### config.mk
export PLATFORM = asap7
export DESIGN_NAME = line_decoder8_pulse
export DESIGN_NICKNAME = d
export VERILOG_FILES = /design/src/rtl/line_decoder8_pulse.sv
export SDC_FILE = /design/constraint.sdc
export NUM_CORES = 1
export LEC_CHECK = 0
export ABC_AREA = 1
export BUFFER_PORTS_ARGS = -buffer_cell BUFx2_ASAP7_75t_R
export CORE_UTILIZATION = 43
export CORNER = TC
export DETAILED_ROUTE_END_ITERATION = 10
export SYNTH_ARGS = -nofsm -noshare
export SYNTH_HDL_FRONTEND = slang
export SYNTH_SLANG_ARGS = --single-unit
export TNS_END_PERCENT = 1
### constraint.sdc
# times in ps, capacitances in fF
create_clock -name iClk -period 530 [get_ports iClk]
set_input_delay 106 -clock iClk [delete_from_list [all_inputs] [get_ports iClk]]
set_output_delay 106 -clock iClk [all_outputs]
set_load 3 [all_outputs]
### src/rtl/line_decoder8_pulse.sv
// Registered 3-to-8 active-low line decoder with a fixed-width output pulse and valid/ready intake.
// Optional feature macro: DECODER_RETRIGGER_EN (accept codes during PULSE to extend or preempt).
module line_decoder8_pulse #(
    parameter int unsigned PULSE_W = 4,
    parameter int unsigned CNT_W   = 8
) (
    input  logic       iClk,
    input  logic       iRst_L,
    input  logic [2:0] iY_L,
    input  logic       iYex_L,
    input  logic       iYs,
    input  logic       iValid,
    output logic       oReady,
    output logic [7:0] oI_L,
    output logic       oBusy,
    output logic       oNone,
    output logic       oErr
);
    typedef enum logic [1:0] {
        IDLE  = 2'd0,
        PULSE = 2'd1,
        GAP   = 2'd2
    } stateT;

    localparam logic [CNT_W-1:0] CNT_LOAD = CNT_W'(PULSE_W - 1);

    stateT            state, stateNxt;
    logic [CNT_W-1:0] cnt, cntNxt;
    logic [7:0]       lineNxt;
    logic             noneNxt, errNxt;
    logic             accept, isActive, isNone, isErr;
    logic [7:0]       decoded;

`ifdef DECODER_RETRIGGER_EN
    assign oReady = (state == IDLE) || (state == PULSE);
`else
    assign oReady = (state == IDLE);
`endif
    assign oBusy    = (state != IDLE);
    assign accept   = iValid & oReady;
    assign isActive = ~iYex_L &  iYs;
    assign isNone   =  iYex_L & ~iYs;
    assign isErr    = ~iYex_L & ~iYs;
    // Active-low code: inverted iY_L is the line index.
    assign decoded  = ~(8'd1 << (~iY_L));

    always_ff @(posedge iClk or negedge iRst_L) begin
        if (!iRst_L) begin
            state <= IDLE;
            cnt   <= '0;
            oI_L  <= 8'hFF;
            oNone <= 1'b0;
            oErr  <= 1'b0;
        end else begin
            state <= stateNxt;
            cnt   <= cntNxt;
            oI_L  <= lineNxt;
            oNone <= noneNxt;
            oErr  <= errNxt;
        end
    end

    always_comb begin
        stateNxt = state;
        cntNxt   = cnt;
        lineNxt  = oI_L;
        noneNxt  = accept & isNone;
        errNxt   = accept & isErr;
        case (state)
            IDLE: begin
                lineNxt = 8'hFF;
                if (accept && isActive) begin
                    lineNxt  = decoded;
                    cntNxt   = CNT_LOAD;
                    stateNxt = PULSE;
                end
            end
            PULSE: begin
                if (cnt == '0) begin
                    lineNxt  = 8'hFF;
                    stateNxt = GAP;
                end else begin
                    cntNxt = cnt - CNT_W'(1);
                end
`ifdef DECODER_RETRIGGER_EN
                // New active code overrides the countdown on the same edge.
                if (accept && isActive) begin
                    lineNxt  = decoded;
                    cntNxt   = CNT_LOAD;
                    stateNxt = PULSE;
                end
`endif
            end
            GAP: begin
                lineNxt  = 8'hFF;
                stateNxt = IDLE;
            end
            default: begin
                lineNxt  = 8'hFF;
                cntNxt   = '0;
                stateNxt = IDLE;
            end
        endcase
    end
endmodule

==> impl_results.md, run 1 <==
* Final WL at between 200 and 300 microns
* Hold Buf Count CTS at 0
* Largest net degree at the start of global routing at 21
* CP peak stage delay at 92 ps
* Dpl hpwl at about 230 microns
* Final period util at 59.07%
* Num rows at 23
* Crit Reg-Reg Endpoint: cnt[4]$_DFFE_PN0P_
* Worst-margin pin slew at 102.4 ps
* Setup Fix Bufs, Post-CTS at 0
* Horiz. Die Dim at between 8 and 9 microns
* Die Area at 70.16 sq um
* Avg Vias per Cell at ~5.2
* Crit Reg-Reg Startpoint: cnt[0]$_DFFE_PN0P_
* Status: complete, no violations
* Design area at 21.10 sq um
* Slowest CP cell: DFFASRHQNx1
* Clock Latency Late Sink at around 48 ps
* CP Depth at 3
* Cell area after placement at 20.81 sq um
* Leak at 13.51 nW
* CTS root buf: BUFx2
* Most common cell after layout, fill and taps aside: INVx1
* Fmax at roughly 3200 MHz
* Post-DRT Antenna Nets at 0
* Most frequent cells in the layout: INVx1 (25), BUFx2 (22), DFFASRHQNx1 (20), TIEHIx1 (20), NAND2x1 (17)
* Worst setup startpoint: state[0]$_DFFE_PN0P_
* Startpoint types: flip-flop
* Filler instances at 232
* Reg clk slew, reported paths at 37 ps
* R2R depth at 6
* Sequential area share after synthesis at 43.37%
* Worst Path Buf+Inv at 2
* Vias in the first global route at 1,098
* Syn avg cell area at 0.1387 sq um
* Worst slew margin relative to its limit at approximately two thirds
* Min Hold Slack at 57.23 ps
* Post-CTS Resized at 0
* GRT Overall Usage at between 5 and 6%
* Cell Area, Synth at 17.48 sq um
* RSZ-0062 raised after global routing: false
* Via count at 1,098
* Seq cells post-synth at 20
* Commonest register cell after synthesis: DFFASRHQNx1
* Post-Route Setup TNS at 0 ps
* Yosys Warn Count at 1
* CTS tree: done
* Power per Cell Area at 10,030 nW/um^2
* DRT iter0 DRCs at 9
* WS Path Type: flip-flop to primary output
* CTS HTree Levels at 1
* Max Cap Viol at 0
* Initial Util at 44.55%
* # diodes at 0
* Cell Count, Final, Fillers Out at between 200 and 250
* Routed length per instance at 1.321 microns
* WP data required at 424 ps
* Crit Path Max Fanout at 5
* Share of cells above drive strength 1 at about a quarter
* Drt drc at 0
* Area delta synth->final at 20.69%
* Clk_skew at 5.036 ps
* # setup viols final at 0
* Critical path, cell by cell: AND2x4 > INVx1 > BUFx2
* Reg2Reg Setup Slack at about 240 ps
* GP Congestion at 0.4891
* Global-route wire length before repair at 470 microns
* Tmin final at 313.1 ps
* CTS sink cnt at 20
* GRT overflow at 0
* Post-Syn Instances at 126
* Ys async rst share at 100.0%
* Die Y at approximately 8.4 microns
* Distinct cells, synth at 25
* Cells after DPL at 208
* VDD IR max at 0.003376 V
* TritonCTS Buffers at 3
* Port Buf Inserts at 19
* Ports at 20
* Crit path max-delay family: flip-flops
* Worst EP arrival at 207 ps
* Worst hold path depth at 1
* Final hold violations at 0
* Slew Viols, Final at 0
* Clk buf depth at 2
* CP Capture Type: primary output
* Core Area at 39.23 sq um
* Pre-Repair DR Iteration Count at 3
* Nets at 175
* Hold crit path type: flip-flop to flip-flop
* Crit path capture: oBusy
-- worst min path at each step --
| stage | slack [ps] | endpoint | startpoint |
|---|---|---|---|
| after global routing | 59 | oI_L[0]$_DFFE_PN1P_ | oI_L[0]$_DFFE_PN1P_ |
| final | 57 | oI_L[0]$_DFFE_PN1P_ | oI_L[0]$_DFFE_PN1P_ |
| after global placement | 58 | oI_L[0]$_DFFE_PN1P_ | oI_L[0]$_DFFE_PN1P_ |
| after CTS | 57 | oI_L[0]$_DFFE_PN1P_ | oI_L[0]$_DFFE_PN1P_ |
| after floorplan | 56 | oI_L[0]$_DFFE_PN1P_ | oI_L[0]$_DFFE_PN1P_ |
| after detailed placement | 59 | oI_L[0]$_DFFE_PN1P_ | oI_L[0]$_DFFE_PN1P_ |
-- kinds of logic after synthesis --
kind of cell              synth area share (%)
other                                   0.2502
buffers and inverters                    8.841
AOI/OAI and AO/OA                        19.93
and+or+nand+nor                          25.77
DFF                                      43.37
xor gates and xnor gates                 1.835
-- Yosys cell counts (all sizes together), types with 2 or more instances --
cell | count | area [sq um]
NOR2 | 13 | 1.254
AND2 | 5 | 0.4957
BUF | 2 | 0.2333
AND3 | 3 | 0.2624
INV | 28 | 1.312
NAND2 | 19 | 1.779
DFFASRHQN | 20 | 7.582
NAND3 | 3 | 0.6124
AOI21 | 16 | 1.866
AOI22 | 5 | 0.7290
OAI21 | 6 | 0.6998
-- metrics by stage --
step	worst slack, ps	utilization [%]	total power [W]
4_1_cts	213.6	53.77	0.0002137
5_1_grt	207.0	53.77	0.0002213
2_1_floorplan	257.2	-	0.0001815
6_report	216.9	53.77	0.0002116
3_5_place_dp	224.0	53.03	0.0001931
3_3_place_gp	227.1	53.03	0.0001922
-- state kept, by name, summed over array words and instances (netlist names) --
name   cells
oErr       1
cnt        8
oNone      1
oI_L       8
state      2
-- per-layer routing --
metal / routed length, microns / global-route usage [%] / part of all wire, % / up-vias
M1: - / - / - / 447
M2: 107 / 11.98 / 38 / 579
M3: 134 / 10.39 / 48 / 55
M4: 22 / 1.441 / 7.9 / 17
M5: 16 / 3.151 / 5.7 / 0
M6: 0 / 0 / 0 / 0
M7: 0 / 0 / 0 / -
-- where the power goes --
group | internal, W | switching, W | leakage (nW)
combinational | 0.0000422 | 0.0000742 | 9.56
sequential | 0.0000573 | 0.0000169 | 3.67
clock | 0.00000667 | 0.0000143 | 0.281
total | 0.000106 | 0.000105 | 13.5
-- area by class of cell --
class / instances / area (sq um) / share of cell area, %
inverter: 28 / 1.312 / 6.220
timing repair buffer: 19 / 1.385 / 6.565
sequential: 20 / 7.582 / 35.94
clock inverter: 1 / 0.07290 / 0.3455
tap: 46 / 1.341 / 6.358
clock buffer: 3 / 0.2187 / 1.037
multi-input combinational: 75 / 8.311 / 39.39
tie: 20 / 0.8748 / 4.147
(Power assumes the default switching activity.)
==> run 2: changes to the inputs <==
Settings changed: PLACE_DENSITY from default to 0.67.
Clock period 530 ps to 280 ps, I/O delays scaled along.
==> impl_results.md, run 2 (synthesized netlist as in run 1, its figures left out) <==
* Top flop regs: cnt x8, oI_L x8, state x2 (unchanged)
* Clk buf depth at 2 (unchanged)
* Crit path max-delay family: flip-flops (unchanged)
* Ports at 20 (unchanged)
* Power per Cell Area at 19,100 nW/um^2 (was 10,030 nW/um^2)
* Die Area at 70.16 sq um (unchanged)
* Leak at 13.73 nW (was 13.51 nW)
* Final hold violations at 0 (unchanged)
* Tmin final at 262.8 ps
* Top sig layer: M5 (unchanged)
* Clk_skew at 4.160 ps (was 5.036 ps)
* WS Path Type: flip-flop to primary output (unchanged)
* Final WL at 283 microns (was 280 microns)
* GRT overflow at 0 (unchanged)
* DRT iter0 DRCs at 7 (was 9)
* Post-CTS Resized at 0 (unchanged)
* TritonCTS Buffers at 3 (unchanged)
* VDD IR max at 0.005829 V (was 0.003376 V)
* Cell Count, Final, Fillers Out at 214 (was 212)
* Hold crit path type: primary input to async pin (was flip-flop to flip-flop)
* Worst EP arrival at 207 ps (about the same)
* Final period util at about 94%
* CP peak stage delay at 93 ps (was 92 ps)
* Reg clk slew, reported paths at 37 ps (about the same)
* Most frequent cells in the layout: INVx1 (25), BUFx2 (22), DFFASRHQNx1 (20), TIEHIx1 (20), NAND2x1 (17) (unchanged)
* Multi-input gate area at 8.311 sq um (unchanged)
* Largest net degree at the start of global routing at 21 (unchanged)
* Die Y at 8.376 microns (unchanged)
* Core Area at 39.23 sq um (unchanged)
* Setup Fix Bufs, Post-CTS at 0 (unchanged)
* CTS HTree Levels at 1 (unchanged)
* WP data required at 224 ps (was 424 ps)
* Filler instances at 226 (was 232)
* Share of cells above drive strength 1 at 24.40% (was 23.49%)
* Worst slew margin relative to its limit at 66.97% (was 68.00%)
* Startpoint types: flip-flop (unchanged)
* Critical path, cell by cell: AND2x4 > INVx1 > BUFx2 (unchanged)
* Num rows at 23 (unchanged)
* Vias in the first global route at 1,141 (was 1,098)
* Fmax at 3805 MHz
* Hold Buf Count CTS at 0 (unchanged)
* Global-route wire length before repair at 486 microns (was 470 microns)
* Via count at 1,154 (was 1,098)
* Drt drc at 0 (unchanged)
* Power, Total at 0.0004064 W (was 0.0002116 W)
* Crit Path Max Fanout at 5 (unchanged)
* Cells after DPL at 210 (was 208)
* DRT M2 WL at 107 microns (unchanged)
* Status: complete, no violations (unchanged)
* Horiz. Die Dim at 8.376 microns (unchanged)
* Clock Latency Late Sink at 47 ps (was 48 ps)
* Max Cap Viol at 0 (unchanged)
* Worst-margin pin slew at 105.7 ps (was 102.4 ps)
* Most common cell after layout, fill and taps aside: INVx1 (unchanged)
* # diodes at 0 (unchanged)
* Nets at 177 (was 175)
* RSZ-0062 raised after global routing: false (unchanged)
* CTS sink cnt at 20 (unchanged)
* DR WL M4 at 23 microns (was 22 microns)
* Min Hold Slack at 15.89 ps (was 57.23 ps)
* CP Capture Type: primary output (unchanged)
* GRT Overall Usage at 5.471% (was 5.449%)
* CTS root buf: BUFx2 (unchanged)
* Routed length per instance at 1.322 microns (was 1.321 microns)
* Area delta synth->final at 21.69% (was 20.69%)
* Util after Layout at 54.22% (was 53.77%)
* Avg Vias per Cell at 5.393 (was 5.179)
* GP Congestion at 0.5022 (was 0.4891)
* Initial Util at 44.55% (unchanged)
* Storage element area at 7.582 sq um (unchanged)
* DR WL M3 at 140 microns (was 134 microns)
* Port Buf Inserts at 19 (unchanged)
* Post-DRT Antenna Nets at 0 (unchanged)
* Slowest CP cell: DFFASRHQNx1 (unchanged)
* Post-Route Setup TNS at 0 ps (unchanged)
* CTS tree: done (unchanged)
* Pre-Repair DR Iteration Count at 2 (was 3)
* Slew Viols, Final at 0 (unchanged)
* Dpl hpwl at 225.9 microns (was 226.2 microns)
* # setup viols final at 0 (unchanged)
* Worst Path Buf+Inv at 2 (unchanged)
==> run 2: cell count changes in the layout (fill, tap and decap cells not counted) <==
cell / delta
BUFx3: +2
==> run 2: layer usage <==
layer  up-vias  track usage, %
M6           0               0
M3          51           10.72
M1         451               -
M5           0           2.457
M4          13           1.681
M7           -               0
M2         639           12.10
==> run 2: area by class of cell <==
cell class,count,area share [%]
clock buffers,3,1.028
clock inverters,1,0.3427
inverters,28,6.169
multi-input cells,75,39.07
flip-flops and latches,20,35.64
well taps,46,6.306
tie cells,20,4.112
repair buffers,21,7.334
==> run 2: worst paths after layout <==
kind / end / cells after the start / slack, ps / from
max reg2reg: cnt[2]$_DFFE_PN0P_ / 6 / 25 / cnt[0]$_DFFE_PN0P_
min: oNone$_DFF_PN0_ / 1 / 16 / iRst_L
min reg2reg: oI_L[3]$_DFFE_PN1P_ / 1 / 58 / oI_L[3]$_DFFE_PN1P_
max in group asynchronous: oI_L[3]$_DFFE_PN1P_ / 1 / 206 / iRst_L
max: oBusy / 3 / 17 / state[0]$_DFFE_PN0P_
min in group iClk: oNone$_DFF_PN0_ / 2 / 22 / iYex_L
==> run 2: through the flow <==
step | instance area, sq um | setup WS (ps)
6_report | 21.27 | 17.18
5_1_grt | 21.27 | 9.832
4_1_cts | 21.27 | 15.84
3_5_place_dp | 20.98 | 26.34
3_3_place_gp | 20.98 | 31.07
2_1_floorplan | 18.31 | 23.88
==> run 2: report_power, final <==
group / internal [W] / leakage (nW) / switching [W]
Sequential: 0.000108 / 3.67 / 0.0000320
Combinational: 0.0000852 / 9.78 / 0.000141
Clock: 0.0000126 / 0.281 / 0.0000271
Total: 0.000206 / 13.7 / 0.000200
==> run 3: changes to the inputs <==
Settings changed: CORE_MARGIN from default to 2.
==> impl_results.md, run 3 (synthesized netlist as in run 1, its figures left out) <==
* Routed length per instance at 1.444 microns (was 1.322 microns)
* Fmax at 3779 MHz (was 3805 MHz)
* Global-route wire length before repair at 532 microns (was 486 microns)
* Port Buf Inserts at 19 (unchanged)
* Pre-Repair DR Iteration Count at 2 (unchanged)
* Worst Path Buf+Inv at 2 (unchanged)
* CTS tree: done (unchanged)
* Reg clk slew, reported paths at 37 ps (about the same)
* Post-Route Setup TNS at 0 ps (unchanged)
* Nets at 177 (unchanged)
* Clk buf depth at 2 (unchanged)
* WP data required at 224 ps (about the same)
* Final period util at 94.52% (was 93.87%)
* DR WL M4 at 26 microns (was 23 microns)
* Top flop regs: cnt x8, oI_L x8, state x2 (unchanged)
* GRT overflow at 0 (unchanged)
* Worst slew margin relative to its limit at 68.01% (was 66.97%)
* CTS sink cnt at 20 (unchanged)
* Clk_skew at 4.093 ps (was 4.160 ps)
* Filler instances at 236 (was 226)
* Worst EP arrival at 209 ps (was 207 ps)
* Post-DRT Antenna Nets at 0 (unchanged)
* GRT Overall Usage at 3.799% (was 5.471%)
* Worst-margin pin slew at 102.4 ps (was 105.7 ps)
* Clock Latency Late Sink at 48 ps (was 47 ps)
* Min Hold Slack at 11.72 ps (was 15.89 ps)
* Share of cells above drive strength 1 at 24.40% (unchanged)
* Post-CTS Resized at 0 (unchanged)
* Critical path, cell by cell: AND2x4 > INVx1 > BUFx2 (unchanged)
* VDD IR max at 0.005444 V (was 0.005829 V)
* Num rows at 23 (unchanged)
* Initial Util at 44.55% (unchanged)
* Startpoint types: flip-flop (unchanged)
* Vias in the first global route at 1,138 (was 1,141)
* Slew Viols, Final at 0 (unchanged)
* Dpl hpwl at 255.8 microns (was 225.9 microns)
* Power per Cell Area at 19,120 nW/um^2 (was 19,100 nW/um^2)
* Final WL at 309 microns (was 283 microns)
* Horiz. Die Dim at 10.38 microns (was 8.376 microns)
* WS Path Type: flip-flop to primary output (unchanged)
* CTS root buf: BUFx2 (unchanged)
* Hold Buf Count CTS at 0 (unchanged)
* Largest net degree at the start of global routing at 21 (unchanged)
* DRT M2 WL at 116 microns (was 107 microns)
* Most common cell after layout, fill and taps aside: INVx1 (unchanged)
* Area delta synth->final at 21.69% (unchanged)
* DRT iter0 DRCs at 4 (was 7)
* Die Area at 107.7 sq um (was 70.16 sq um)
* Hold crit path type: primary input to async pin (unchanged)
* DR WL M3 at 155 microns (was 140 microns)
* Die Y at 10.38 microns (was 8.376 microns)
* CTS HTree Levels at 1 (unchanged)
* TritonCTS Buffers at 3 (unchanged)
* # setup viols final at 0 (unchanged)
* CP peak stage delay at 93 ps (about the same)
* Max Cap Viol at 0 (unchanged)
* Crit Path Max Fanout at 5 (unchanged)
* Cell Count, Final, Fillers Out at 214 (unchanged)
* Cells after DPL at 210 (unchanged)
* Tmin final at 264.7 ps (was 262.8 ps)
* Via count at 1,149 (was 1,154)
* Drt drc at 0 (unchanged)
* Setup Fix Bufs, Post-CTS at 0 (unchanged)
* CP Capture Type: primary output (unchanged)
* Most frequent cells in the layout: INVx1 (25), BUFx2 (22), DFFASRHQNx1 (20), TIEHIx1 (20), NAND2x1 (17) (unchanged)
* Core Area at 39.23 sq um (unchanged)
* RSZ-0062 raised after global routing: false (unchanged)
* GP Congestion at 0.4895 (was 0.5022)
* Leak at 13.73 nW (unchanged)
* Final hold violations at 0 (unchanged)
* # diodes at 0 (unchanged)
* Crit path max-delay family: flip-flops (unchanged)
* Status: complete, no violations (unchanged)
* Avg Vias per Cell at 5.369 (was 5.393)
* Slowest CP cell: DFFASRHQNx1 (unchanged)
* Ports at 20 (unchanged)
## run 3: cell counts in the layout (fill, tap and decap cells not counted)
No cell type changed its count.
## run 3: where the power goes
| group | internal [W] | switching [W] |
|---|---|---|
| sequential | 0.000108 | 0.0000323 |
| combinational | 0.0000852 | 0.000140 |
| clock | 0.0000126 | 0.0000278 |
| total | 0.000206 | 0.000200 |
## run 3: per-layer routing
metal  share of wire (%)  vias up  GRT usage (%)
M1                     -      451              -
M2                    38      636          8.178
M3                    50       47          7.632
M4                   8.4       15          1.292
M5                   3.2        0          1.329
M6                     0        0              0
M7                     0        -              0
## run 3: worst reg2reg max path, stage by stage (launching register included)
cell         delay (ps)
DFFASRHQNx1          75
INVx1                30
NOR2x2               30
INVx2                20
AO21x1               27
BUFx3                27
NOR2x1               14
AOI21x1              14
## run 3: path summary, 6_finish.rpt
kind	cells after the start	to	slack [ps]	start
setup / recovery	3	oBusy	15	state[0]$_DFFE_PN0P_
hold reg to reg	1	oI_L[0]$_DFFE_PN1P_	57	oI_L[0]$_DFFE_PN1P_
hold / removal	1	cnt[1]$_DFFE_PN0P_	12	iRst_L
setup reg to reg	7	oI_L[2]$_DFFE_PN1P_	24	state[1]$_DFFE_PN0P_
min in group iClk	2	oNone$_DFF_PN0_	22	iYex_L
max in group asynchronous	1	oI_L[6]$_DFFE_PN1P_	210	iRst_L
## run 3: final cells by class
cell class,count,area [sq um],share of cell area [%]
inverter,28,1.312,6.169
clock inverter,1,0.07290,0.3427
clock buffer,3,0.2187,1.028
tap,46,1.341,6.306
sequential,20,7.582,35.64
multi-input combinational,75,8.311,39.07
timing repair buffer,21,1.560,7.334
tie,20,0.8748,4.112
## run 3: metrics by stage
stage / utilization, % / power (W) / instance area (sq um) / setup slack, ps
2_1_floorplan: - / 0.0003435 / 18.31 / 23.88
3_3_place_gp: 53.47 / 0.0003695 / 20.98 / 31.30
3_5_place_dp: 53.47 / 0.0003715 / 20.98 / 27.32
4_1_cts: 54.22 / 0.0004107 / 21.27 / 13.71
5_1_grt: 54.22 / 0.0004262 / 21.27 / 4.982
6_report: 54.22 / 0.0004068 / 21.27 / 15.35
